### src/rtl/xaui_pkg.sv
// Shared XGMII/XAUI code points and the idle-randomisation LFSR step used by
// the XAUI transmit column encoder.
package xaui_pkg;

  localparam logic [7:0] XAUI_K      = 8'hBC;
  localparam logic [7:0] XAUI_A      = 8'h7C;
  localparam logic [7:0] XAUI_R      = 8'h1C;
  localparam logic [7:0] XGMII_IDLE  = 8'h07;
  localparam logic [7:0] XGMII_START = 8'hFB;
  localparam logic [7:0] XGMII_TERM  = 8'hFD;
  localparam logic [7:0] XGMII_ERR   = 8'hFE;
  localparam logic [7:0] XGMII_SEQ   = 8'h9C;

  // x^7 + x^6 + 1, one step per column; never leaves a non-zero state.
  function automatic logic [6:0] lfsr_step(input logic [6:0] s);
    return {s[5:0], s[6] ^ s[5]};
  endfunction

endpackage

### src/rtl/xaui_tx_col_enc.sv
// Combinational encoder for one XGMII column (four lanes, one time slot).
module xaui_tx_col_enc
  import xaui_pkg::*;
(
  input  logic [31:0] col_d,
  input  logic [3:0]  col_c,
  input  logic        a_pending,
  input  logic        prev_term,
  input  logic        lfsr_bit,
  output logic [31:0] enc_d,
  output logic [3:0]  enc_k,
  output logic        is_term,
  output logic        took_a
);

  logic [3:0] idle_b;
  logic [3:0] term_b;
  logic       idle;

  // Per-lane classification of idle and terminate bytes.
  always_comb begin
    idle_b = 4'h0;
    term_b = 4'h0;
    for (int l = 0; l < 4; l++) begin
      idle_b[l] = col_c[l] & (col_d[8*l +: 8] == XGMII_IDLE);
      term_b[l] = col_c[l] & (col_d[8*l +: 8] == XGMII_TERM);
    end
  end

  assign idle    = &idle_b;
  assign is_term = |term_b;
  assign took_a  = idle & a_pending;

  // Whole-column idle substitution, otherwise byte-wise control sanitising.
  always_comb begin
    enc_d = 32'h0;
    enc_k = 4'hF;
    if (idle) begin
      if (a_pending) begin
        enc_d = {4{XAUI_A}};
      end else if (prev_term || lfsr_bit) begin
        enc_d = {4{XAUI_K}};
      end else begin
        enc_d = {4{XAUI_R}};
      end
    end else begin
      for (int l = 0; l < 4; l++) begin
        if (!col_c[l]) begin
          enc_d[8*l +: 8] = col_d[8*l +: 8];
          enc_k[l]        = 1'b0;
        end else begin
          case (col_d[8*l +: 8])
            XGMII_START, XGMII_TERM,
            XGMII_ERR,   XGMII_SEQ:  enc_d[8*l +: 8] = col_d[8*l +: 8];
            XGMII_IDLE:              enc_d[8*l +: 8] = XAUI_K;
            default:                 enc_d[8*l +: 8] = XGMII_ERR;
          endcase
        end
      end
    end
  end

endmodule

### src/rtl/xaui_tx_encoder.sv
// XGMII-to-XAUI transmit encoder: two chained columns per mgt_clk cycle with
// the ||A||/||K||/||R|| idle sequence and a comma-only stream while disabled.
module xaui_tx_encoder
  import xaui_pkg::*;
#(
  parameter logic [6:0] LFSR_SEED = 7'h7F,
  parameter int         A_MIN     = 16
) (
  input  logic        mgt_clk,
  input  logic        mgt_reset_n,
  input  logic        tx_en,
  input  logic [63:0] xgmii_txd,
  input  logic [7:0]  xgmii_txc,
  output logic [63:0] mgt_txdata,
  output logic [7:0]  mgt_txcharisk,
  output logic        a_sent
);

  localparam logic [4:0] A_MIN_W = 5'(A_MIN);

  logic [4:0]  a_cnt_r, cnt_mid_s, cnt_nxt_s;
  logic        a_pending_r, pend_mid_s, pend_nxt_s;
  logic [6:0]  lfsr_r, lfsr_mid_s, lfsr_nxt_s;
  logic        prev_term_r;
  logic [31:0] c0_d_s, c1_d_s, e0_d_s, e1_d_s;
  logic [3:0]  c0_c_s, c1_c_s, e0_k_s, e1_k_s;
  logic        term0_s, term1_s, took0_s, took1_s;
  logic [63:0] out_d_s;
  logic [7:0]  out_k_s;

  // Split the lane-interleaved XGMII word into two columns and merge back.
  always_comb begin
    c0_d_s  = 32'h0;
    c1_d_s  = 32'h0;
    c0_c_s  = 4'h0;
    c1_c_s  = 4'h0;
    out_d_s = 64'h0;
    out_k_s = 8'h0;
    for (int l = 0; l < 4; l++) begin
      c0_d_s[8*l +: 8]      = xgmii_txd[16*l +: 8];
      c1_d_s[8*l +: 8]      = xgmii_txd[16*l+8 +: 8];
      c0_c_s[l]             = xgmii_txc[2*l];
      c1_c_s[l]             = xgmii_txc[2*l+1];
      out_d_s[16*l +: 8]    = e0_d_s[8*l +: 8];
      out_d_s[16*l+8 +: 8]  = e1_d_s[8*l +: 8];
      out_k_s[2*l]          = e0_k_s[l];
      out_k_s[2*l+1]        = e1_k_s[l];
    end
  end

  xaui_tx_col_enc u_col0 (
    .col_d     (c0_d_s),
    .col_c     (c0_c_s),
    .a_pending (a_pending_r),
    .prev_term (prev_term_r),
    .lfsr_bit  (lfsr_r[0]),
    .enc_d     (e0_d_s),
    .enc_k     (e0_k_s),
    .is_term   (term0_s),
    .took_a    (took0_s)
  );

  // A-counter/LFSR state after column 0; column 1 sees it the same cycle.
  always_comb begin
    lfsr_mid_s = lfsr_step(lfsr_r);
    if (took0_s) begin
      cnt_mid_s  = A_MIN_W + {1'b0, lfsr_r[3:0]};
      pend_mid_s = 1'b0;
    end else if (a_cnt_r != 5'd0) begin
      cnt_mid_s  = a_cnt_r - 5'd1;
      pend_mid_s = a_pending_r | (a_cnt_r == 5'd1);
    end else begin
      cnt_mid_s  = a_cnt_r;
      pend_mid_s = a_pending_r;
    end
  end

  xaui_tx_col_enc u_col1 (
    .col_d     (c1_d_s),
    .col_c     (c1_c_s),
    .a_pending (pend_mid_s),
    .prev_term (term0_s),
    .lfsr_bit  (lfsr_mid_s[0]),
    .enc_d     (e1_d_s),
    .enc_k     (e1_k_s),
    .is_term   (term1_s),
    .took_a    (took1_s)
  );

  // A-counter/LFSR state after column 1, to be registered.
  always_comb begin
    lfsr_nxt_s = lfsr_step(lfsr_mid_s);
    if (took1_s) begin
      cnt_nxt_s  = A_MIN_W + {1'b0, lfsr_mid_s[3:0]};
      pend_nxt_s = 1'b0;
    end else if (cnt_mid_s != 5'd0) begin
      cnt_nxt_s  = cnt_mid_s - 5'd1;
      pend_nxt_s = pend_mid_s | (cnt_mid_s == 5'd1);
    end else begin
      cnt_nxt_s  = cnt_mid_s;
      pend_nxt_s = pend_mid_s;
    end
  end

  // Registered outputs and idle-sequence state; frozen while tx_en is low.
  always_ff @(posedge mgt_clk or negedge mgt_reset_n) begin
    if (!mgt_reset_n) begin
      mgt_txdata    <= {8{XAUI_K}};
      mgt_txcharisk <= 8'hFF;
      a_sent        <= 1'b0;
      a_cnt_r       <= A_MIN_W;
      a_pending_r   <= 1'b0;
      lfsr_r        <= LFSR_SEED;
      prev_term_r   <= 1'b0;
    end else if (tx_en) begin
      mgt_txdata    <= out_d_s;
      mgt_txcharisk <= out_k_s;
      a_sent        <= took0_s | took1_s;
      a_cnt_r       <= cnt_nxt_s;
      a_pending_r   <= pend_nxt_s;
      lfsr_r        <= lfsr_nxt_s;
      prev_term_r   <= term1_s;
    end else begin
      mgt_txdata    <= {8{XAUI_K}};
      mgt_txcharisk <= 8'hFF;
      a_sent        <= 1'b0;
      prev_term_r   <= 1'b0;
    end
  end

endmodule
### config.mk
export PLATFORM = asap7
export DESIGN_NAME = xaui_tx_encoder
export DESIGN_NICKNAME = d
export VERILOG_FILES = /design/src/rtl/xaui_pkg.sv /design/src/rtl/xaui_tx_col_enc.sv /design/src/rtl/xaui_tx_encoder.sv
export SDC_FILE = /design/constraint.sdc
export NUM_CORES = 1
export LEC_CHECK = 0
export ABC_AREA = 1
export BUFFER_PORTS_ARGS = -buffer_cell BUFx2_ASAP7_75t_R
export CAP_MARGIN = 20
export CORE_UTILIZATION = 58
export CORNER = TC
export CTS_BUF_LIST = BUFx4_ASAP7_75t_R BUFx8_ASAP7_75t_R
export DETAILED_ROUTE_END_ITERATION = 10
export PLACE_DENSITY_LB_ADDON = 0.2
export SYNTH_ARGS = -nofsm -noshare
export SYNTH_HDL_FRONTEND = slang
export SYNTH_HIERARCHICAL = 1
export SYNTH_MINIMUM_KEEP_SIZE = 0
export SYNTH_SLANG_ARGS = --single-unit
export TNS_END_PERCENT = 20
### constraint.sdc
# times in ps, capacitances in fF
create_clock -name mgt_clk -period 510 [get_ports mgt_clk]
set_clock_uncertainty 20 [all_clocks]
set_input_delay 51 -clock mgt_clk [delete_from_list [all_inputs] [get_ports mgt_clk]]
set_output_delay 51 -clock mgt_clk [all_outputs]
set_load 1 [all_outputs]
==> out/qor.yml, run 1 <==
routing:
  wl_per_cell_um: 1.64
  final_antenna_net_count: 0
  drt-initial-drc-count: 82
  drcViolationCount: 0
  dr_wl_m4_um: 231
  first_pass_iters: 4
  drt_wl_total_um: 1950
  m2_length_um: 710
  vias: 7285
  wl_m3_um: 886
  viasPerCell: 6.13
min_path:
  min_path_type: "primary input to flip-flop"
  min_path_cells: 4
cts:
  cts-buffers-inserted: 9
  clk_path_buf_depth: 2
  tritoncts: "built"
  insertion_delay_ps: 66
  root_buffer: "BUFx4"
  post_cts_resized: 0
  cts_max_level: 3
  clkSinkCount: 87
  clk_pin_slew_worst_paths_ps: 28
sta:
  fin_setup_tns_ps: 0
  max_clock_freq_ghz: 2.14
  rsz0062_at_grt: "false"
  post-route-period-util_pct: 91.8
  fin_crit_ps: 468
  maxSlewHeadroom_pct: 24.3
  setup_viol: 0
  slew_violations: 0
  tightestPinTransition_ps: 242
  finalHoldViolCount: 0
power:
  vdd_drop_max_uv: 2120
  leakagePower_uw: 0.0823
  p_per_area_nw_per_um2: 4890
global_routing:
  grt_use_total_pct: 10.6
  use_m2_pct: 25.4
  busiest_layer: "M2"
  grt_pass1_wl_um: 3160
  globalRoutem3Util_pct: 19.7
  grt_pass1_vias: 6896
  grt_max_degree: 58
  grt.overflow.total: 0
  use_m4_pct: 2.75
synth:
  synth_area_leaders: "DFFASRHQNx1 (32%), NAND2x1 (12%), NOR2x1 (8.9%)"
  synth_area_per_cell_um2: 0.119
  yosys.area.top_type_share_pct: 32.3
  ys.flop_type: "DFFASRHQNx1"
  yosysWarnings: 34
  yosys.area.top_type: "DFFASRHQNx1"
  syn-instance-count: 860
  syn_area_um2: 102
  yosysSeqAreaShare_pct: 32.3
  async_flop_share_pct: 100
  ys_types: 29
  ys_seq_elements: 87
placed_design:
  dpl.hpwl_um: 1580
  port-buffer-count: 147
  gp_congestion: 0.583
critical_path:
  path_cells: "INVx1 -> NAND2x1 -> NOR3x1 -> NAND3x2 -> INVx1 -> INVx5 -> OA21x2 -> NAND2x1 -> NOR3x1 -> NAND3x2 -> INVx1 -> NOR2x1 -> INVx1 -> OA211x2 -> AOI21x1"
  cp.required_ps: 537
  reg2regPathDepth: 15
  worstSetupPathType: "flip-flop to flip-flop"
  slowest_stage: "DFFASRHQNx1"
  critPathMaxStageDelay_ps: 59
  cp_max_fo: 8
  end_kind: "flip-flop"
  start_kind: "flip-flop"
  path_common_cell: "INVx1"
  arrival_ps: 496
floorplan:
  die_h_um: 15.3
  design.core.area_um2: 171
  io_pins: 148
  fp-row-count: 48
  dieArea_um2: 233
  initial_utilization_pct: 59.6
  fp.dieW_um: 15.3
layout:
  syn_to_final_growth_pct: 16.8
  final_util_pct: 69.6
  drive_gt1_share_pct: 33.7
  nets: 1162
  diodes: 0
run:
  cap_violations: 0
outcome:
  status: "completed"
-- cells in the final DEF (no fill, tap or decap), drive strengths merged --
cell       instances
AOI21             24
AND4               2
OA211              2
AND2              57
NOR2             119
OR2               65
AND3               6
DFFASRHQN         87
OR3                5
OAI21             54
TIEHI             87
BUF              175
INV              172
AO21              14
XOR2               3
NAND2            166
OA21              11
NAND3             36
NOR3               7
-- final cells by class --
cell class	count	area, µm²
Multi-Input combinational cell	571	58.3
Fill cell	1000	52.1
Sequential cell	87	33.0
Timing Repair Buffer	163	12.0
Inverter	168	7.63
Tie cell	87	3.81
Tap cell	96	2.80
Clock buffer	12	1.37
Clock inverter	4	0.350
-- cells by family after synthesis --
kind of cell,count (synthesis),synth area share (%)
AO/OA/AOI/OAI,105,11.4
other,1,0.0428
XOR/XNOR,3,0.485
buffers and inverters,201,10.6
AND/OR/NAND/NOR,463,45.2
flip-flops,87,32.3
-- layer usage --
| layer | vias to the layer above | part of all wire, % |
|---|---|---|
| M6 | 0 | 0.15 |
| M4 | 102 | 12 |
| M7 | - | 0 |
| M2 | 3816 | 36 |
| M1 | 2912 | - |
| M3 | 453 | 45 |
| M5 | 2 | 6.1 |
-- metrics by stage --
stage | setup slack, ps | total power [µW] | instances | hold slack, ps | instance area (µm²)
2_1_floorplan | 43.8 | 414 | 946 | 4.33 | 106
3_3_place_gp | 13.7 | 460 | 1162 | 43.7 | 117
3_5_place_dp | 1.98 | 461 | 1162 | 44.1 | 117
4_1_cts | 42.3 | 585 | 1186 | 0.852 | 119
5_1_grt | 18.3 | 607 | 1188 | 0.0445 | 119
6_report | 41.8 | 583 | 1188 | 3.01 | 119
-- synthesized netlist by cell type, drive strengths merged (5+ instances only) --
master	number
NAND2	166
DFFASRHQN	87
OR2	65
NAND3	36
INV	168
AND2	57
OR3	5
OA21	11
NOR3	7
AOI21	24
BUF	33
NOR2	119
AND3	6
AO21	14
OAI21	54
-- registers in the layout, indices dropped and copies added, names as in the netlist --
register,cells
a_pending_r,1
prev_term_r,1
a_sent,1
a_cnt_r,5
mgt_txcharisk,8
mgt_txdata,64
lfsr_r,7
-- report_power, final --
| part | internal (µW) | switching (µW) | total [µW] |
|---|---|---|---|
| registers | 192 | 19.9 | 212 |
| clock network | 52.3 | 72.9 | 125 |
| logic | 98.5 | 147 | 246 |
-- final timing paths --
kind | start | end | slack, ps
max in group asynchronous | mgt_reset_n | mgt_txdata[18]$_DFF_PN1_ | 311
hold / removal | xgmii_txd[54] | mgt_txdata[54]$_DFF_PN0_ | 3
setup reg to reg | a_pending_r$_DFFE_PN0P_ | a_cnt_r[0]$_DFFE_PN0P_ | 42
min in group asynchronous | mgt_reset_n | mgt_txdata[56]$_DFF_PN0_ | 13
setup / recovery | a_pending_r$_DFFE_PN0P_ | a_cnt_r[0]$_DFFE_PN0P_ | 42
hold reg to reg | lfsr_r[2]$_DFFE_PN1P_ | lfsr_r[2]$_DFFE_PN1P_ | 43
-- worst max-delay path, delay by kind of cell (launching register included) --
family | cells | cell delay (ps)
flip-flops | 1 | 59
AND/OR/NAND/NOR | 7 | 158
AO/OA/AOI/OAI | 3 | 87
buffers and inverters | 5 | 121
-- repair_timing --
action / 4_1_cts / 5_1_grt
endpoints found under the hold margin: 8 / 2
hold buffers: 8 / 2
setup buffers: 0 / 0
Power figures use the tool's default switching activity.
==> run 2: changes to the inputs <==
Settings changed: PLACE_DENSITY set to 0.93, PLACE_DENSITY_LB_ADDON 0.2 to unset.
==> run 2 against run 1 <==
Compared with the run above: sequential share of layout area about the same; non-clock buffer count down 1; hold slack better by 0.39 ps; count of clock-buffer cells in the layout unchanged; sequential cell count unchanged; largest power group unchanged.
==> out/qor.yml, run 2 (synthesized netlist as in run 1, its figures left out) <==
cts:
  cts_hold_buffers: 7  # was 8
  clkSinkCount: 87  # unchanged
  insertion_delay_ps: 66  # about the same
  clk_pin_slew_worst_paths_ps: 27  # was 28 ps
  postCtsSetupRepairBufs: 0  # unchanged
  cts-buffers-inserted: 9  # unchanged
  cts_max_level: 3  # unchanged
  root_buffer: "BUFx4"  # unchanged
  post_cts_resized: 0  # unchanged
  clk_path_buf_depth: 2  # unchanged
  tritoncts: "built"  # unchanged
critical_path:
  reg2regPathDepth: 15  # unchanged
  rr_startpoint: "a_pending_r$_DFFE_PN0P_"  # unchanged
  cp.required_ps: 537  # about the same
  arrival_ps: 491  # was 496 ps
  rrSetupSlack_ps: 46  # was 42 ps
  worstSetupPathType: "flip-flop to flip-flop"  # unchanged
  start_kind: "flip-flop"  # unchanged
  end_kind: "flip-flop"  # unchanged
  timing.rr.end: "a_cnt_r[0]$_DFFE_PN0P_"  # unchanged
  cp_max_fo: 8  # unchanged
layout:
  diodes: 0  # unchanged
  fin_area_um2: 119  # about the same
  mostFrequentLayoutCells: "BUFx2 (155), INVx1 (153), NAND2x1 (146), NOR2x1 (104)"  # was BUFx2 (156), INVx1 (153), NAND2x1 (146), NOR2x1 (104)
  largestRegisters: "mgt_txdata x64, mgt_txcharisk x8, lfsr_r x7"  # unchanged
  final_common_cell: "BUFx2"  # unchanged
  drive_gt1_share_pct: 33.6  # was 33.7%
  syn_to_final_growth_pct: 16.6  # was 16.8%
  nets: 1161  # was 1,162
  regMostFlops: "mgt_txdata"  # unchanged
  largest_reg_flops: 64  # unchanged
floorplan:
  initial_utilization_pct: 59.6  # unchanged
  dieArea_um2: 233  # unchanged
  die_h_um: 15.3  # unchanged
  fp-row-count: 48  # unchanged
  io_pins: 148  # unchanged
  design.core.area_um2: 171  # unchanged
  fp.dieW_um: 15.3  # unchanged
routing:
  drcViolationCount: 0  # unchanged
  drt_wl_total_um: 1990  # was 1950 µm
  final_antenna_net_count: 0  # unchanged
  first_pass_iters: 4  # unchanged
  wl_per_cell_um: 1.67  # was 1.64 µm
  viasPerCell: 6.09  # was 6.13
  vias: 7233  # was 7,285
  drt-initial-drc-count: 83  # was 82
placed_design:
  port-buffer-count: 147  # unchanged
  placed_cell_area_um2: 117  # about the same
  gp_congestion: 0.593  # was 0.583
  dpl.hpwl_um: 1640  # was 1580 µm
  post-place-ws_ps: 12.1  # was 1.98 ps
sta:
  maxSlewHeadroom_pct: 21.7  # was 24.3%
  max_clock_freq_ghz: 2.15  # was 2.14 GHz
  whs_ps: 3.41  # was 3.01 ps
  finalWorstSetupSlack_ps: 45.8  # was 41.8 ps
  fin_setup_tns_ps: 0  # unchanged
  rsz0062_at_grt: "false"  # unchanged
  setup_viol: 0  # unchanged
  tightestPinTransition_ps: 250  # was 242 ps
  finalHoldViolCount: 0  # unchanged
  slew_violations: 0  # unchanged
  post-route-period-util_pct: 91.0  # was 91.8%
  fin_crit_ps: 464  # was 468 ps
run:
  cap_violations: 0  # unchanged
min_path:
  min_from: "xgmii_txd[62]"  # was xgmii_txd[54]
  min_path_type: "primary input to flip-flop"  # unchanged
  min_path_cells: 4  # unchanged
  hold_path_end: "mgt_txdata[62]$_DFF_PN0_"  # was mgt_txdata[54]$_DFF_PN0_
power:
  vdd_drop_max_uv: 1660  # was 2120 µV
  p_per_area_nw_per_um2: 4870  # was 4890 nW/µm²
  leakagePower_uw: 0.0820  # was 0.0823 µW
global_routing:
  busiest_layer: "M2"  # unchanged
  grt_max_degree: 61  # was 58
  grt.overflow.total: 0  # unchanged
  grt_pass1_vias: 6874  # was 6,896
  grt_pass1_wl_um: 3200  # was 3160 µm
  grt_use_total_pct: 10.8  # was 10.6%
  globalRoutem3Util_pct: 22.2  # was 19.7%
  use_m4_pct: 3.90  # was 2.75%
  use_m2_pct: 22.5  # was 25.4%
outcome:
  status: "completed"  # unchanged
-- run 2: cell type report --
cell class / instances / area, µm²
Clock inverter: 4 / 0.365
Inverter: 168 / 7.63
Tie cell: 87 / 3.81
Fill cell: 876 / 52.3
Clock buffer: 12 / 1.30
Timing Repair Buffer: 162 / 11.9
Multi-Input combinational cell: 571 / 58.3
Sequential cell: 87 / 33.0
Tap cell: 96 / 2.80
-- run 2: layer usage --
layer	wire length [µm]	up-vias
M5	104	2
M7	0	-
M4	251	108
M3	991	459
M2	638	3757
M1	-	2907
M6	0	0
-- run 2: worst max-delay path, cell delays in order, from the launching register on --
cell         delay (ps)
DFFASRHQNx1          59
INVx1                32
NAND2x1              18
NOR3x1               21
NAND3x2              14
INVx1                22
INVx5                17
OA21x2               27
NAND2x1              19
NOR3x1               19
NAND3x2              35
INVx1                23
NOR2x1               31
INVx1                27
OA211x2              46
AOI21x1              13
-- run 2: worst max path at each step --
stage	slack [ps]	endpoint	from
after floorplan	44	a_cnt_r[0]$_DFFE_PN0P_	xgmii_txd[22]
after global placement	18	a_cnt_r[0]$_DFFE_PN0P_	xgmii_txd[38]
after detailed placement	12	a_cnt_r[0]$_DFFE_PN0P_	xgmii_txd[38]
after CTS	47	a_cnt_r[0]$_DFFE_PN0P_	a_pending_r$_DFFE_PN0P_
after global routing	26	a_cnt_r[0]$_DFFE_PN0P_	a_pending_r$_DFFE_PN0P_
final	46	a_cnt_r[0]$_DFFE_PN0P_	a_pending_r$_DFFE_PN0P_
-- run 2: per-stage QoR --
stage	total power (µW)	cells	util (%)
floorplan	414	946	-
global placement	458	1162	68.1
detailed placement	462	1162	68.1
CTS	579	1185	69.4
global route	599	1187	69.5
finish	580	1187	69.5
-- run 2: where the power goes --
group	switching (µW)	total, µW	leakage, µW	internal (µW)
clock	71.4	121	0.00199	49.4
combinational	149	247	0.0641	98.3
sequential	20.1	212	0.0160	192
total	240	580	0.0820	340
==> run 3: changes to the inputs <==
--- a/config.mk
+++ b/config.mk
@@ -9,4 +9,4 @@
 export BUFFER_PORTS_ARGS = -buffer_cell BUFx2_ASAP7_75t_R
-export CAP_MARGIN = 20
-export CORE_UTILIZATION = 58
+export CAP_MARGIN = 5
+export CORE_UTILIZATION = 35
 export CORNER = TC
@@ -14,3 +14,3 @@
 export DETAILED_ROUTE_END_ITERATION = 10
-export PLACE_DENSITY = 0.93
+export PLACE_DENSITY = 0.65
 export SYNTH_ARGS = -nofsm -noshare
==> constraint.sdc (replaced) <==
# times in ps, capacitances in fF
create_clock -name mgt_clk -period 510 [get_ports mgt_clk]
set_clock_uncertainty 20 [all_clocks]
set_input_delay 76.5 -clock mgt_clk [delete_from_list [all_inputs] [get_ports mgt_clk]]
set_output_delay 76.5 -clock mgt_clk [all_outputs]
set_load 1 [all_outputs]
==> run 3 against run 2 <==
Compared with the run above: register-to-register slack better by 24 ps; design area grew 0.45%; sequential share of layout area down 0.12 points; via count shrank 2.3%; core utilization down 27 points; count of clock-buffer cells in the layout unchanged; clock power rose by 4%; non-clock buffer count down 6; routed wire length increased by 4.8%; combinational power about the same; largest cell class unchanged; total power is 0.48% higher; sequential cell count is the same.
==> out/qor.yml, run 3 (synthesized netlist as in run 1, its figures left out) <==
outcome:
  status: "completed"  # unchanged
global_routing:
  grt_pass1_vias: 6775  # was 6,874
  grt_max_degree: 45  # was 61
  grt_pass1_wl_um: 3350  # was 3200 µm
  grt.overflow.total: 0  # unchanged
  grt_use_total_pct: 7.18  # was 10.8%
floorplan:
  fp.dieW_um: 19.1  # was 15.3 µm
  die_h_um: 19.1  # was 15.3 µm
  dieArea_um2: 364  # was 233 µm²
  initial_utilization_pct: 35.9  # was 59.6%
  design.core.area_um2: 285  # was 171 µm²
  fp-row-count: 62  # was 48
  io_pins: 148  # unchanged
power:
  leakagePower_uw: 0.0820  # about the same
  seqPwrFrac_pct: 36.3  # was 36.6%
  internal_power_uw: 342  # was 340 µW
  vdd_drop_max_uv: 1580  # was 1660 µV
  sw_frac_of_total_pct: 41.3  # was 41.4%
  pwr-share-comb_pct: 42.1  # was 42.6%
  switching_power_uw: 241  # was 240 µW
  p_per_area_nw_per_um2: 4870  # about the same
  clkPwrFrac_pct: 21.6  # was 20.8%
sta:
  tightestPinTransition_ps: 202  # was 250 ps
  post-route-period-util_pct: 86.3  # was 91.0%
  finalWorstSetupSlack_ps: 69.7  # was 45.8 ps
  setup_viol: 0  # unchanged
  fin_crit_ps: 440  # was 464 ps
  slew_violations: 0  # unchanged
  fin_setup_tns_ps: 0  # unchanged
  max_clock_freq_ghz: 2.27  # was 2.15 GHz
  maxSlewHeadroom_pct: 36.8  # was 21.7%
  finalHoldViolCount: 0  # unchanged
  rsz0062_at_grt: "false"  # unchanged
routing:
  first_pass_iters: 3  # was 4
  drcViolationCount: 0  # unchanged
  final_antenna_net_count: 0  # unchanged
  vias: 7068  # was 7,233
  m2_length_um: 802  # was 638 µm
  drt-initial-drc-count: 68  # was 83
  wl_m3_um: 1000  # was 991 µm
  dr_wl_m4_um: 196  # was 251 µm
  drt_wl_total_um: 2080  # was 1990 µm
  wl_per_cell_um: 1.72  # was 1.67 µm
  viasPerCell: 5.85  # was 6.09
critical_path:
  rrSetupSlack_ps: 70  # was 46 ps
  arrival_ps: 468  # was 491 ps
  cp.required_ps: 538  # was 537 ps
  rr_startpoint: "a_pending_r$_DFFE_PN0P_"  # unchanged
  worstSetupPathType: "flip-flop to flip-flop"  # unchanged
  end_kind: "flip-flop"  # unchanged
  cp_max_fo: 8  # unchanged
  start_kind: "flip-flop"  # unchanged
  reg2regPathDepth: 15  # unchanged
  timing.rr.end: "a_cnt_r[0]$_DFFE_PN0P_"  # unchanged
cts:
  clk_path_buf_depth: 2  # unchanged
  root_buffer: "BUFx4"  # unchanged
  post_cts_resized: 0  # unchanged
  cts-buffers-inserted: 9  # unchanged
  cts_max_level: 3  # unchanged
  cts_hold_buffers: 0  # was 7
  clk_pin_slew_worst_paths_ps: 29  # was 27 ps
  tritoncts: "built"  # unchanged
  postCtsSetupRepairBufs: 0  # unchanged
  clkSinkCount: 87  # unchanged
  insertion_delay_ps: 66  # about the same
placed_design:
  post-place-ws_ps: 2.56  # was 12.1 ps
  dp.cells: 1193  # was 1,162
  dpl.hpwl_um: 1720  # was 1640 µm
  port-buffer-count: 147  # unchanged
  gp_congestion: 0.539  # was 0.593
min_path:
  min_path_type: "primary input to asynchronous set/reset pin"  # was primary input to flip-flop
layout:
  regMostFlops: "mgt_txdata"  # unchanged
  largest_reg_flops: 64  # unchanged
  mostFrequentLayoutCells: "INVx1 (153), NAND2x1 (146), BUFx2 (146), NOR2x1 (104)"  # was BUFx2 (155), INVx1 (153), NAND2x1 (146), NOR2x1 (104)
  final_common_cell: "INVx1"  # was BUFx2
  instances_no_fill: 1209  # was 1,187
  diodes: 0  # unchanged
  syn_to_final_growth_pct: 17.1  # was 16.6%
  nets: 1155  # was 1,161
  drive_gt1_share_pct: 33.3  # was 33.6%
  largestRegisters: "mgt_txdata x64, mgt_txcharisk x8, lfsr_r x7"  # unchanged
run:
  cap_violations: 0  # unchanged
## run 3: cell count changes in the layout (fill, tap and decap cells not counted)
cell | before | now
BUFx6f | 0 | 1
INVx2 | 14 | 13
INVx3 | 2 | 3
INVx6 | 2 | 1
BUFx4 | 11 | 10
BUFx2 | 155 | 146
INVx4 | 0 | 1
BUFx3 | 7 | 9
BUFx8 | 1 | 2
## run 3: final cells by class
type | count | area, µm²
fillers | 1530 | 165
multi-input cells | 571 | 58.3
inverters | 168 | 7.63
well taps | 124 | 3.62
clock buffers | 12 | 1.37
flip-flops and latches | 87 | 33.0
repair buffers | 156 | 11.6
clock inverters | 4 | 0.350
tie cells | 87 | 3.81
## run 3: worst max path at each step
| stage | startpoint | to | slack [ps] | depth (start not counted) |
|---|---|---|---|---|
| 5_1_grt | a_pending_r$_DFFE_PN0P_ | a_cnt_r[0]$_DFFE_PN0P_ | 49 | 15 |
| 3_5_place_dp | xgmii_txd[38] | a_cnt_r[0]$_DFFE_PN0P_ | 3 | 18 |
| 2_1_floorplan | xgmii_txd[22] | a_cnt_r[0]$_DFFE_PN0P_ | 18 | 18 |
| 6_report | a_pending_r$_DFFE_PN0P_ | a_cnt_r[0]$_DFFE_PN0P_ | 70 | 15 |
| 3_3_place_gp | xgmii_txd[38] | a_cnt_r[0]$_DFFE_PN0P_ | 10 | 18 |
| 4_1_cts | a_pending_r$_DFFE_PN0P_ | a_cnt_r[0]$_DFFE_PN0P_ | 69 | 15 |
## run 3: critical path, cell delays in order (launching register included)
cell         delay (ps)
DFFASRHQNx1          58
INVx1                28
NAND2x1              17
NOR3x1               21
NAND3x2              14
INVx1                22
INVx5                17
OA21x2               28
NAND2x1              19
NOR3x1               20
NAND3x2              23
INVx1                17
NOR2x1               29
INVx1                27
OA211x2              46
AOI21x1              13
## run 3: power by group through the flow
stage | Clock [µW] | Combinational, µW | Sequential [µW]
2_1_floorplan | 0 | 200 | 215
3_3_place_gp | 0 | 244 | 217
3_5_place_dp | 0 | 245 | 217
4_1_cts | 128 | 246 | 212
5_1_grt | 135 | 259 | 214
6_report | 126 | 245 | 212
## run 3: stage by stage
step / cell area, µm² / util, % / hold slack [ps] / total power [µW]
CTS: 120 / 42.0 / 13.8 / 586
floorplan: 106 / - / 29.8 / 414
detailed placement: 118 / 41.4 / 46.3 / 463
global route: 120 / 42.0 / 13.4 / 607
finish: 120 / 42.0 / 13.4 / 583
global placement: 118 / 41.4 / 45.9 / 461
## run 3: routing by layer
layer / global-route usage, % / up-vias / part of all wire, %
M5: 2.16 / 0 / 3.9
M7: 0 / - / 0
M4: 2.47 / 71 / 9.4
M3: 14.5 / 322 / 48
M2: 16.0 / 3778 / 39
M1: - / 2897 / -
M6: 0 / 0 / 0
